===== config.mk =====
export PLATFORM = ihp-sg13g2
export DESIGN_NAME = ps2_packet_assembler
export DESIGN_NICKNAME = d
export VERILOG_FILES = /design/src/rtl/ps2_packet_assembler.sv
export SDC_FILE = /design/constraint.sdc
export NUM_CORES = 1
export LEC_CHECK = 0
export ABC_AREA = 1
export BUFFER_PORTS_ARGS = -buffer_cell sg13g2_buf_2
export CORE_UTILIZATION = 42
export CTS_CLUSTER_DIAMETER = 150
export DETAILED_ROUTE_END_ITERATION = 7
export PLACE_DENSITY = 0.62
export SKIP_LAST_GASP = 1
export SYNTH_ARGS = -nofsm -noshare
export SYNTH_HDL_FRONTEND = slang
export SYNTH_SLANG_ARGS = --single-unit

===== constraint.sdc =====
create_clock -name i_clk -period 5.62 [get_ports i_clk]
set_clock_uncertainty 0.1 [all_clocks]
set_input_delay 1.405 -clock i_clk [delete_from_list [all_inputs] [get_ports i_clk]]
set_output_delay 1.405 -clock i_clk [all_outputs]
set_load 0.02 [all_outputs]

===== src/rtl/ps2_packet_assembler.sv =====
// Groups validated PS/2 mouse bytes into 3-byte packets (status, X, Y).
// Resynchronises on bit 3 of the first byte and abandons packets left idle too long.
module ps2_packet_assembler #(
  parameter int TIMEOUT_CYCLES = 200000
) (
  input  logic       i_clk,
  input  logic       i_reset,
  input  logic [7:0] i_byte,
  input  logic       i_byte_valid,
  output logic [7:0] o_signal1,
  output logic [7:0] o_signal2,
  output logic [7:0] o_signal3,
  output logic [7:0] o_signal4,
  output logic       o_packet_valid,
  output logic       o_sync_error,
  output logic       o_timeout,
  output logic [7:0] o_packet_count
);

  localparam int CW = $clog2(TIMEOUT_CYCLES) + 1;
  localparam logic [CW-1:0] CNT_LAST = CW'(TIMEOUT_CYCLES - 1);
  localparam logic [CW-1:0] CNT_MAX  = '1;

  typedef enum logic [1:0] {
    WAIT_B1 = 2'd0,
    WAIT_B2 = 2'd1,
    WAIT_B3 = 2'd2
  } state_t;

  state_t          state_reg, state_next;
  logic [CW-1:0]   idle_reg, idle_next;
  logic [7:0]      byte1_reg, byte2_reg;
  logic [7:0]      signal1_reg, signal2_reg, signal3_reg;
  logic [7:0]      count_reg;
  logic            packet_valid_reg, sync_error_reg, timeout_reg;
  logic            timeout_hit;
  logic            capture_b1, capture_b2, complete, sync_err;

  // A strobe in the timeout cycle wins, so the timeout requires an idle input.
  assign timeout_hit = (state_reg != WAIT_B1) && !i_byte_valid && (idle_reg >= CNT_LAST);

  always_ff @(posedge i_clk or posedge i_reset) begin
    if (i_reset) begin
      state_reg <= WAIT_B1;
      idle_reg  <= '0;
    end else begin
      state_reg <= state_next;
      idle_reg  <= idle_next;
    end
  end

  always_comb begin
    state_next = state_reg;
    case (state_reg)
      WAIT_B1: if (i_byte_valid && i_byte[3]) state_next = WAIT_B2;
      WAIT_B2: begin
        if (i_byte_valid)     state_next = WAIT_B3;
        else if (timeout_hit) state_next = WAIT_B1;
      end
      WAIT_B3: begin
        if (i_byte_valid)     state_next = WAIT_B1;
        else if (timeout_hit) state_next = WAIT_B1;
      end
      default: state_next = WAIT_B1;
    endcase
  end

  always_comb begin
    capture_b1 = (state_reg == WAIT_B1) && i_byte_valid && i_byte[3];
    sync_err   = (state_reg == WAIT_B1) && i_byte_valid && !i_byte[3];
    capture_b2 = (state_reg == WAIT_B2) && i_byte_valid;
    complete   = (state_reg == WAIT_B3) && i_byte_valid;
    if (state_reg == WAIT_B1 || i_byte_valid || timeout_hit)
      idle_next = '0;
    else if (idle_reg == CNT_MAX)
      idle_next = idle_reg;
    else
      idle_next = idle_reg + CW'(1);
  end

  always_ff @(posedge i_clk or posedge i_reset) begin
    if (i_reset) begin
      byte1_reg        <= 8'h00;
      byte2_reg        <= 8'h00;
      signal1_reg      <= 8'h00;
      signal2_reg      <= 8'h00;
      signal3_reg      <= 8'h00;
      count_reg        <= 8'h00;
      packet_valid_reg <= 1'b0;
      sync_error_reg   <= 1'b0;
      timeout_reg      <= 1'b0;
    end else begin
      if (capture_b1) byte1_reg <= i_byte;
      if (capture_b2) byte2_reg <= i_byte;
      if (complete) begin
        signal1_reg <= byte1_reg;
        signal2_reg <= byte2_reg;
        signal3_reg <= i_byte;
        count_reg   <= count_reg + 8'd1;
      end
      packet_valid_reg <= complete;
      sync_error_reg   <= sync_err;
      timeout_reg      <= timeout_hit;
    end
  end

  assign o_signal1      = signal1_reg;
  assign o_signal2      = signal2_reg;
  assign o_signal3      = signal3_reg;
  assign o_signal4      = 8'h00;
  assign o_packet_count = count_reg;
  assign o_packet_valid = packet_valid_reg;
  assign o_sync_error   = sync_error_reg;
  assign o_timeout      = timeout_reg;

endmodule


== Word-level counts from Yosys, hierarchy flattened ==
Index checks and enable logic that the tools add are counted.

* Bitwise operators: 0
* Reductions and logical operators: 14
* $mul: 0
* Add/subtract/negate cells: 2
* Magnitude comparators: 1
* Equal/unequal tests: 5
* Divide/modulo/power cells: 0
* Muxes and demuxes: 7
* Shift operators: 0

{| class="wikitable"
|+ Operators by type and width
! operator !! count
|-
| 2-to-1 mux 19 bit || 2
|-
| adder 19 x 1 -> 19 bit (second input constant) || 1
|-
| equality test 19 bit (second input constant) || 1
|-
| >= comparator 19 x 18 -> 1 bit (second input constant) || 1
|-
| adder 8 x 1 -> 8 bit (second input constant) || 1
|-
| logical AND 1 bit || 8
|-
| 2-to-1 mux 2 bit || 4
|-
| case mux 2 bit (3 select lines) || 1
|-
| inequality test 2 bit (second input constant) || 2
|-
| equality test 2 x 1 -> 1 bit (second input constant) || 1
|-
| equality test 2 bit (second input constant) || 1
|-
| logical NOT 1 bit || 2
|-
| logical NOT 2 bit || 1
|-
| logical OR 1 bit || 2
|-
| nonzero test 2 bit || 1
|}

* Output and inout port bits: 43
* Logic and storage cells: 40
* Memory bits (read-only): 0
* Register bits after elaboration: 72
* Memories kept: 0
* RAM bits: 0
* Bits in latches: 0

== Depth between registers and ports, before layout ==
Gate-level depths: netlist of the first run.

* Depth in word-level cells: 6
* Depth in mapped cells: 13
* Mapped depth without buffers: 13

== Worst setup path before layout of the first run ==
No wires, ideal clock.

* Path type: input-to-reg
* Start point: input port i_byte_valid
* End point: register count_reg[7], in the netlist o_packet_count[7]
* Required time: 5.396 ns
* Slack: 3.369 ns
* Arrival: 2.027 ns
* Stages on the path: 7
* Buffers on the path: 1
* Library setup time: 0.124 ns
* Cell sequence: nand2_1 buf_1 inv_1 nand4_1 nor2b_1 nand2_1 xnor2_1

* Cells in the longest elaborated chain, start to end: 1

{| class="wikitable"
|+ RTL lines
! element !! RTL line !! source
|-
| start, declared || 9 || <nowiki>input logic i_byte_valid,</nowiki>
|-
| logical AND 1 bit || 72 || <nowiki>complete = (state_reg == WAIT_B3) && i_byte_valid;</nowiki>
|-
| named net complete || 37 || <nowiki>logic capture_b1, capture_b2, complete, sync_err;</nowiki>
|-
| end signal, assigned || 99 || <nowiki>count_reg <= count_reg + 8'd1;</nowiki>
|-
| end, declared || 34 || <nowiki>logic [7:0] count_reg;</nowiki>
|}

The timed path passes the listed nets, and every way through them passes these cells.
A chain may end at the register's enable or synchronous reset.

==> metrics, run 1 <==
Max Cap Viol 0; Chip Height 147 um; routed wl Metal3 3820 um; Synth warnings 1; CP max-delay cell buf_1; Port-buffer cells 45; WL final around 8000 um; detailed placement HPWL 6100 um; Final Slew Violations 0; Syn Area/Cell 19.5 um^2; TritonCTS clock tree done; Placer Congestion 0.501; post-CTS setup buffer count 0; gr usage total 5.34%; ANT nets after route 0; placed insts 326; Fin. Hold Viols 0; global route overflow 0; Ant. Diodes 0; worst skew pair latency 0.33 ns; Sw Ratio between 20% and 30%; FF+latch area around 3500 um^2; Max rail drop VDD 2.87 mV; top cells by area, synth dfrbpq_1 (66%), nand2_1 (5.7%), mux2_1 (5.2%); wire length on Metal2 between 4000 and 5000 um; I/O pin cnt 54; dpl ws between 2 and 3 ns; Final Setup Violations 0; core area between 10000 and 15000 um^2; CP top delay family buffers and inverters; fillers ~700; slew margin rel. about nine tenths; sequential power share 60.9%; Num CTS Buffers 17; setup tns final 0 ns; Tcrit/Tclk final between 40% and 50%; CTS Root Cell buf_4; initial core utilization 43.0%; WP data required 5.68 ns; PostCTS Resize Cnt 0; Clk pwr share 23.0%; Yosys reg bits 71; P_sw 0.000327 W; max-fanout violation count 1; Layout Utilization 50.6%; largest net degree at the start of global routing 17; status finished with violations; WL Metal4 between 30 and 40 um; DRC 0; Internal Dissipation 0.00121 W; post-route worst setup slack 3.36 ns; endpoint class of the critical path asynchronous set/reset pin; Reg clk slew, reported paths 0.03 ns; Syn Inst Count 269; final hold slack 0.178 ns; die area 21500 um^2; vias in the first global route 2047; Hold Crit Class reg2reg; Max stage delay on crit path 0.25 ns; CTS max path bufs 2; drt wl/cell ~23 um; Leak 410 nW; Worst-Margin Slew ~0.25 ns; Sink Count 71; Top Layer Used Metal4; initial antenna violation count 0; Initial DRC Count 96; Mapped Area 5240 um^2; tapcell count 0; first-pass GRT wire length 12800 um; CP max FO 8; most frequent cell on the critical path buf_1; multi-input logic area approximately 1500 um^2; launching element type of the critical path input pin; nets 356; DR pass1 iterations 4; distinct cell type count after synthesis 19; kind of critical path in2async; CP Cell Sequence buf_2 -> inv_1 -> buf_1 -> buf_1 -> buf_1; post-DR vias/cell roughly 5.5; Area Growth Syn to Fin 17.8%; fin crit period about 2.3 ns; WP buf/inv 5; post-synthesis sequential area ratio 66.3%; Critical Path AT 2.32 ns; RSZ-0062 raised after global routing no; biggest area consumer among synthesized cells dfrbpq_1; H-Tree Depth 4; failing checks max-fanout violations; # rows 29; max reg flops 18; Die W 147 um; P per Cell Area 249 nW/um^2; Final Non-Filler Cells 352; hold_buf cts 0; Synth top area share 66.3%; share of layout cells above drive strength 1 18.8%; Via Count around 1900; Fmax 442 MHz; Logic pwr share approximately 16%
[final timing paths]
path,start,end,slack [ns],cells after the start
worst min-delay path,o_packet_count[7]$_DFFE_PP0P_,o_packet_count[7]$_DFFE_PP0P_,0.18,1
worst max-delay path,i_reset,o_signal1[6]$_DFFE_PP0P_,3.36,5
worst min register to register,o_packet_count[7]$_DFFE_PP0P_,o_packet_count[7]$_DFFE_PP0P_,0.18,1
min in group asynchronous,i_reset,o_packet_count[2]$_DFFE_PP0P_,1.31,2
worst max register to register,idle_reg[0]$_DFF_PP0_,idle_reg[17]$_DFF_PP0_,3.92,8
max in group i_clk,i_byte_valid,o_signal1[7]$_DFFE_PP0P_,3.38,6
[worst reg2reg max path, delay by kind of cell (launching register included)]
kind / cells / stage delay (ns)
AO/OA/AOI/OAI: 1 / 0.08
flip-flops: 1 / 0.21
AND/OR/NAND/NOR: 7 / 1.19
[cell type report]
class                           count  area share [%]
Sequential cell                    71            56.3
Multi-Input combinational cell    149            23.7
Timing Repair Buffer               66            9.07
Clock buffer                       17            6.34
Inverter                           32            2.82
Tie cell                            8           0.940
Clock inverter                      9           0.793
[metrics by stage]
| stage | area, um^2 | power [W] |
|---|---|---|
| after floorplan | 5290 | 0.00109 |
| after global placement | 5740 | 0.00120 |
| after global routing | 6180 | 0.00161 |
| after detailed placement | 5740 | 0.00120 |
| after CTS | 6180 | 0.00156 |
| final | 6180 | 0.00154 |
[layout by cell type, fill, tap and decap left out, types with 2 or more instances in the layout]
master    synthesis  routed
xor2_1            3       3
nor2_1           22      22
nor4_1            2       2
o21ai_1          25      25
a21oi_1           5       5
buf_2             1      45
nand4_1           3       3
mux2_1           15      15
inv_1            32      41
dfrbpq_1         71      71
nor3_1           13      13
xnor2_1           8       8
nand3_1           4       4
buf_8             0      16
nor3_2            3       3
nand2_1          41      41
nor2b_1           4       4
tielo             1       8
buf_1            15      21
[per-layer routing]
metal	global-route usage [%]	vias up
Metal5	0	-
Metal4	0	0
Metal3	8.79	10
Metal2	13.1	864
Metal1	-	1072
[power groups by stage]
stage	clock [W]	combinational, W	sequential [W]
after floorplan	0	0.0000970	0.000988
after global placement	0	0.000249	0.000947
after detailed placement	0	0.000252	0.000948
after CTS	0.000361	0.000254	0.000942
after global routing	0.000382	0.000272	0.000954
final	0.000354	0.000248	0.000939
[cells by family (layout without fill, tap and decap cells)]
logic type	after synthesis	in the layout	share of synthesized area, %
multiplexers	15	15	5.19
AO/OA/AOI/OAI	30	30	5.19
buffers and inverters	48	124	5.57
flip-flops	71	71	66.3
other	1	8	0.138
AND/OR/NAND/NOR	93	93	14.5
XOR/XNOR	11	11	3.04
[synth_stat cells]
| cell type | n |
|---|---|
| buf_1 | 15 |
| inv_1 | 32 |
| xnor2_1 | 8 |
| dfrbpq_1 | 71 |
| tielo | 1 |
| nor2_1 | 22 |
| nand2_2 | 1 |
| buf_2 | 1 |
| nand2_1 | 41 |
| xor2_1 | 3 |
| nor3_2 | 3 |
| nand4_1 | 3 |
| nor2b_1 | 4 |
| nor4_1 | 2 |
| a21oi_1 | 5 |
| mux2_1 | 15 |
| nand3_1 | 4 |
| o21ai_1 | 25 |
| nor3_1 | 13 |
Note: power is estimated with default switching activity, not from simulation.
==> run 2: changes to the inputs <==
- PLACE_DENSITY: 0.62 -> 0.64
- clock period: 5.62 -> 2 ns (I/O delays scaled with it)
==> run 2 against run 1 <==
  * The run still ends with max-fanout violations unresolved
  * Register-to-register slack got worse by 3.5 ns
  * Sequential power rose to 2.8 times the previous value
  * Critical path depth is 3 higher
  * Cell count up 0.57%
  * Clock power grew to 2.8 times the previous value
  * Die area did not move
  * Sequential cell count stayed put
  * Design area is 0.35% higher
  * Highest routed layer unchanged
==> metrics, run 2 (synthesized netlist as in run 1, its figures left out) <==
WP data required 2.11 ns (-3.57 ns); max reg flops 18 (unchanged); Max Cap Viol 0 (unchanged); fin crit period roughly 1.6 ns; # rows 29 (unchanged); vias in the first global route 2088 (+2.0%); ANT nets after route 0 (unchanged); launching element type of the critical path register; hold_buf cts 0 (unchanged); initial core utilization 43.0% (unchanged); PostCTS Resize Cnt 0 (unchanged); CTS Root Cell buf_4; worst skew pair latency 0.33 ns (about the same); fillers 709 (+1.6%); drt wl/cell 22.1 um (-2.9%); first-pass GRT wire length 13000 um (+0.96%); Via Count 1906 (-2.1%); endpoint class of the critical path register; H-Tree Depth 4 (unchanged); sequential power share 60.9% (about the same); leading cell type in the layout, fill and taps excluded dfrbpq_1; Initial DRC Count 54 (-44%); Chip Height 147 um (unchanged); Sink Count 71 (unchanged); Port-buffer cells 45 (unchanged); P per Cell Area 696 nW/um^2 (+180%); Layout Utilization 50.8% (+0.18 points); Reg clk slew, reported paths 0.03 ns (about the same); CTS max path bufs 2 (unchanged); Tcrit/Tclk final 81.5%; CP max FO 4 (-4); post-route worst setup slack 0.371 ns (-2.98 ns); Max rail drop VDD 9.83 mV (+240%); post-CTS setup buffer count 0 (unchanged); P_sw 0.000903 W (+180%); Num CTS Buffers 17 (unchanged); gr usage total 5.44% (+0.098 points); dpl ws 0.375 ns (-2.60 ns); Fin. Hold Viols 0 (unchanged); commonest cells after routing, fill and taps aside dfrbpq_1 (71), buf_2 (48), nand2_1 (41); nets 358 (+0.56%); Sw Ratio 20.9% (-0.31 points); Fmax 614 MHz; kind of critical path reg2reg; Logic pwr share 16.1% (about the same); largest net degree at the start of global routing 17 (unchanged); DR pass1 iterations 4 (unchanged); max-fanout violation count 1 (unchanged); Placer Congestion 0.491 (-1.8%); Final Setup Violations 0 (unchanged); Hold Crit Class reg2reg; global route overflow 0 (unchanged); WL final 7840 um (-2.4%); Area Growth Syn to Fin 18.2%; status finished with violations; share of layout cells above drive strength 1 19.8% (+1.0 points); Total Power 0.00431 W (+180%); Die W 147 um (unchanged); TritonCTS clock tree done; failing checks max-fanout violations; Worst-Margin Slew 0.256 ns (+0.00963 ns); Critical Path AT 1.73 ns (-0.59 ns); Ant. Diodes 0 (unchanged); DRC 0 (unchanged); core area 12200 um^2 (unchanged); tapcell count 0 (unchanged); Leak 405 nW (-1.2%); setup tns final 0 ns (unchanged); Clk pwr share 23.0% (about the same); slew margin rel. 89.8% (-0.38 points); post-DR vias/cell 5.38 (-2.6%); die area 21500 um^2 (unchanged); initial antenna violation count 0 (unchanged); RSZ-0062 raised after global routing no; I/O pin cnt 54 (unchanged); Internal Dissipation 0.00341 W (+180%); detailed placement HPWL 6020 um (-1.2%); Final Slew Violations 0 (unchanged)
-- run 2: cell count changes in the layout (fill, tap and decap cells not counted), sizes merged --
cell,before,now
buf,83,85
-- run 2: final timing paths --
| check | start | to | slack, ns | depth (start not counted) |
|---|---|---|---|---|
| worst max register to register | idle_reg[0]$_DFF_PP0_ | idle_reg[17]$_DFF_PP0_ | 0.37 | 8 |
| worst min-delay path | o_packet_count[7]$_DFFE_PP0P_ | o_packet_count[7]$_DFFE_PP0P_ | 0.18 | 1 |
| min in group asynchronous | i_reset | idle_reg[14]$_DFF_PP0_ | 0.33 | 2 |
| worst max-delay path | idle_reg[0]$_DFF_PP0_ | idle_reg[17]$_DFF_PP0_ | 0.37 | 8 |
| max in group asynchronous | i_reset | o_signal2[0]$_DFFE_PP0P_ | 1.01 | 4 |
| worst min register to register | o_packet_count[7]$_DFFE_PP0P_ | o_packet_count[7]$_DFFE_PP0P_ | 0.18 | 1 |
-- run 2: area by class of cell --
cell class / instances / area (um^2) / share of cell area, %
repair buffers: 68 / 581 / 9.36
tie cells: 8 / 58.1 / 0.936
flip-flops and latches: 71 / 3480 / 56.1
multi-input cells: 149 / 1470 / 23.6
clock inverters: 9 / 49.0 / 0.790
inverters: 32 / 176 / 2.84
clock buffers: 17 / 392 / 6.32
-- run 2: stage by stage --
step	hold slack, ns	instance area [um^2]	cells
final	0.177	6200	354
after floorplan	0.159	5300	276
after global routing	0.197	6200	354
after global placement	0.170	5760	328
after CTS	0.183	6200	354
after detailed placement	0.173	5760	328
-- run 2: worst max-delay path: stages (launching register included) --
cell and delay (ns):
dfrbpq_1 0.20, nand2_2 0.08, nor3_2 0.12, nand4_1 0.20, nor3_2 0.16, nand4_1 0.23
nor3_2 0.19, nand3_1 0.13, a21oi_1 0.08
-- run 2: power by group through the flow --
stage	registers, W	clock network [W]	logic [W]
global placement	0.00265	0	0.000699
detailed placement	0.00265	0	0.000708
CTS	0.00264	0.00101	0.000711
global route	0.00267	0.00108	0.000768
floorplan	0.00277	0	0.000272
finish	0.00263	0.000990	0.000694
-- run 2: routing by layer --
metal | up-vias | wire (um) | track usage [%]
Metal5 | - | 0 | 0
Metal3 | 6 | 3830 | 9.64
Metal1 | 1069 | - | -
Metal2 | 831 | 4000 | 12.4
Metal4 | 0 | 8 | 0
==> run 3: changes to the inputs <==
- PLACE_DENSITY: 0.64 -> 0.62
- clock period: 2 -> 1.7 ns (I/O delays scaled with it)
==> run 3 against run 2 <==
  * The flow still finishes with violations (max-fanout violations)
  * Clock power increased by 18%
  * Critical path depth increased by 1
  * Cell count increased by 1.7%
  * Sequential share of layout area decreased by 0.44 points
  * Count of clock-buffer cells in the layout unchanged
  * Fmax increased by 3.9%
  * Design area increased by 0.79%
  * Sequential power increased by 17%
  * Routed wire length decreased by 1.4%
  * Setup slack got worse by 0.24 ns
  * Global-route usage decreased by 0.20 points
  * Power increased by 18%
  * Critical endpoint is now idle_reg[15]$_DFF_PP0_
  * Largest cell class unchanged
  * Largest power group unchanged
==> metrics, run 3 (synthesized netlist as in run 1, its figures left out) <==
status finished with violations; failing checks max-fanout violations; P_sw 0.00106 W (+17%); Fin. Hold Viols 0 (unchanged); WL final 7730 um (-1.4%); worst skew pair latency 0.33 ns (about the same); I/O pin cnt 54 (unchanged); first-pass GRT wire length 12500 um (-3.5%); Logic pwr share 16.1% (about the same); Internal Dissipation 0.00401 W (+18%); largest net degree at the start of global routing 17 (unchanged); placed insts 330 (+0.61%); leading cell type in the layout, fill and taps excluded dfrbpq_1; endpoint class of the critical path register; Final Non-Filler Cells 360 (+1.7%); nets 364 (+1.7%); multi-input logic area 1470 um^2 (unchanged); P per Cell Area 812 nW/um^2 (+17%); global route overflow 0 (unchanged); ANT nets after route 0 (unchanged); hold_buf cts 0 (unchanged); fin crit period 1.57 ns (-0.0612 ns); Port-buffer cells 45 (unchanged); gr usage total 5.24% (-0.20 points); sequential power share 60.9% (about the same); FF+latch area 3480 um^2 (unchanged); CP max-delay cell dfrbpq_1; Sw Ratio 20.9% (-0.049 points); die area 21500 um^2 (unchanged); Placer Congestion 0.510 (+3.7%); dpl ws 0.0750 ns (-0.300 ns); Area Growth Syn to Fin 19.2%; Max stage delay on crit path 0.21 ns (-0.02 ns); Final Setup Violations 0 (unchanged); Max rail drop VDD 9.19 mV (-6.5%); DRC 0 (unchanged); max reg flops 18 (unchanged); CP Cell Sequence nand2_2 -> nor3_2 -> nand4_1 -> nor3_2 -> nand4_1 -> nor3_2 -> buf_1 -> xnor2_1 -> nor2_1; Tcrit/Tclk final 92.2% (+11 points); slew margin rel. 91.1% (+1.3 points); Ant. Diodes 0 (unchanged); Num CTS Buffers 17 (unchanged); TritonCTS clock tree done; Die W 147 um (unchanged); max-fanout violation count 1 (unchanged); Hold Crit Class in2reg; commonest cells after routing, fill and taps aside dfrbpq_1 (71), buf_2 (51), nand2_1 (41); Layout Utilization 51.2% (+0.40 points); post-route worst setup slack 0.132 ns (-0.239 ns); Via Count 1935 (+1.5%); core area 12200 um^2 (unchanged); Critical Path AT 1.68 ns (-0.05 ns); Clk pwr share 23.0% (about the same); Chip Height 147 um (unchanged); CP max FO 4 (unchanged); most frequent cell on the critical path nor3_2; tapcell count 0 (unchanged); Initial DRC Count 73 (+35%); vias in the first global route 2064 (-1.1%); Max Cap Viol 0 (unchanged); Reg clk slew, reported paths 0.03 ns (about the same); initial antenna violation count 0 (unchanged); CTS Root Cell buf_4; Leak 402 nW (-0.66%); share of layout cells above drive strength 1 20.3% (+0.50 points); launching element type of the critical path register; post-DR vias/cell 5.38 (-0.17%); Final Slew Violations 0 (unchanged); CTS max path bufs 2 (unchanged); Fmax 638 MHz (+3.9%); initial core utilization 43.0% (unchanged); WP data required 1.81 ns (-0.30 ns); kind of critical path reg2reg; DR pass1 iterations 4 (unchanged); Sink Count 71 (unchanged); # rows 29 (unchanged); H-Tree Depth 4 (unchanged); fillers 711 (+0.28%); drt wl/cell 21.5 um (-3.1%); Final Cell Area 6250 um^2 (+0.79%); dpl cell area 5780 um^2 (+0.31%); detailed placement HPWL 5880 um (-2.4%); Worst-Margin Slew 0.224 ns (-0.0326 ns)
## run 3: cell type report
cell class                      count  area share, %
Sequential cell                    71           55.7
Multi-Input combinational cell    149           23.5
Clock inverter                      9          0.784
Timing Repair Buffer               74           10.1
Clock buffer                       17           6.27
Inverter                           32           2.82
Tie cell                            8          0.929
## run 3: stage by stage
step | TNS, ns | hold WS (ns) | total power, W
6_report | 0 | 0.152 | 0.00507
5_1_grt | -0.0145 | 0.146 | 0.00530
4_1_cts | 0 | 0.149 | 0.00513
3_5_place_dp | 0 | 0.175 | 0.00395
3_3_place_gp | 0 | 0.169 | 0.00394
2_1_floorplan | 0 | 0.159 | 0.00358
## run 3: per-layer routing
metal	GRT usage, %	routed length, um	up-vias
Metal1	-	-	1079
Metal2	12.0	3900	847
Metal3	9.23	3800	9
Metal4	0	23	0
Metal5	0	0	-
## run 3: worst paths after layout
check | start | to | slack (ns) | depth (start not counted)
setup / recovery | idle_reg[0]$_DFF_PP0_ | idle_reg[15]$_DFF_PP0_ | 0.13 | 9
hold / removal | i_byte[3] | o_sync_error$_DFF_PP0_ | 0.15 | 2
setup reg to reg | idle_reg[0]$_DFF_PP0_ | idle_reg[15]$_DFF_PP0_ | 0.13 | 9
hold reg to reg | o_packet_count[7]$_DFFE_PP0P_ | o_packet_count[7]$_DFFE_PP0P_ | 0.18 | 1
max in group asynchronous | i_reset | o_packet_valid$_DFF_PP0_ | 0.83 | 4
min in group asynchronous | i_reset | idle_reg[13]$_DFF_PP0_ | 0.25 | 2
## run 3: what timing repair did
item | in CTS | in global routing
resized for setup | 0 | 1
setup buffers | 0 | 4
setup endpoints to repair | 0 | 4
## run 3: critical path: cells and delay by family (launching register included)
kind	cells	cell delay, ns
simple gates	7	0.96
buf+inv	1	0.12
flops	1	0.21
xor+xnor	1	0.09
## run 3: power groups by stage
stage          Combinational, W  Sequential [W]  Clock [W]
3_5_place_dp           0.000836         0.00312          0
6_report               0.000815         0.00309    0.00117
3_3_place_gp           0.000822         0.00312          0
4_1_cts                0.000836         0.00310    0.00119
2_1_floorplan          0.000321         0.00326          0
5_1_grt                0.000897         0.00313    0.00127
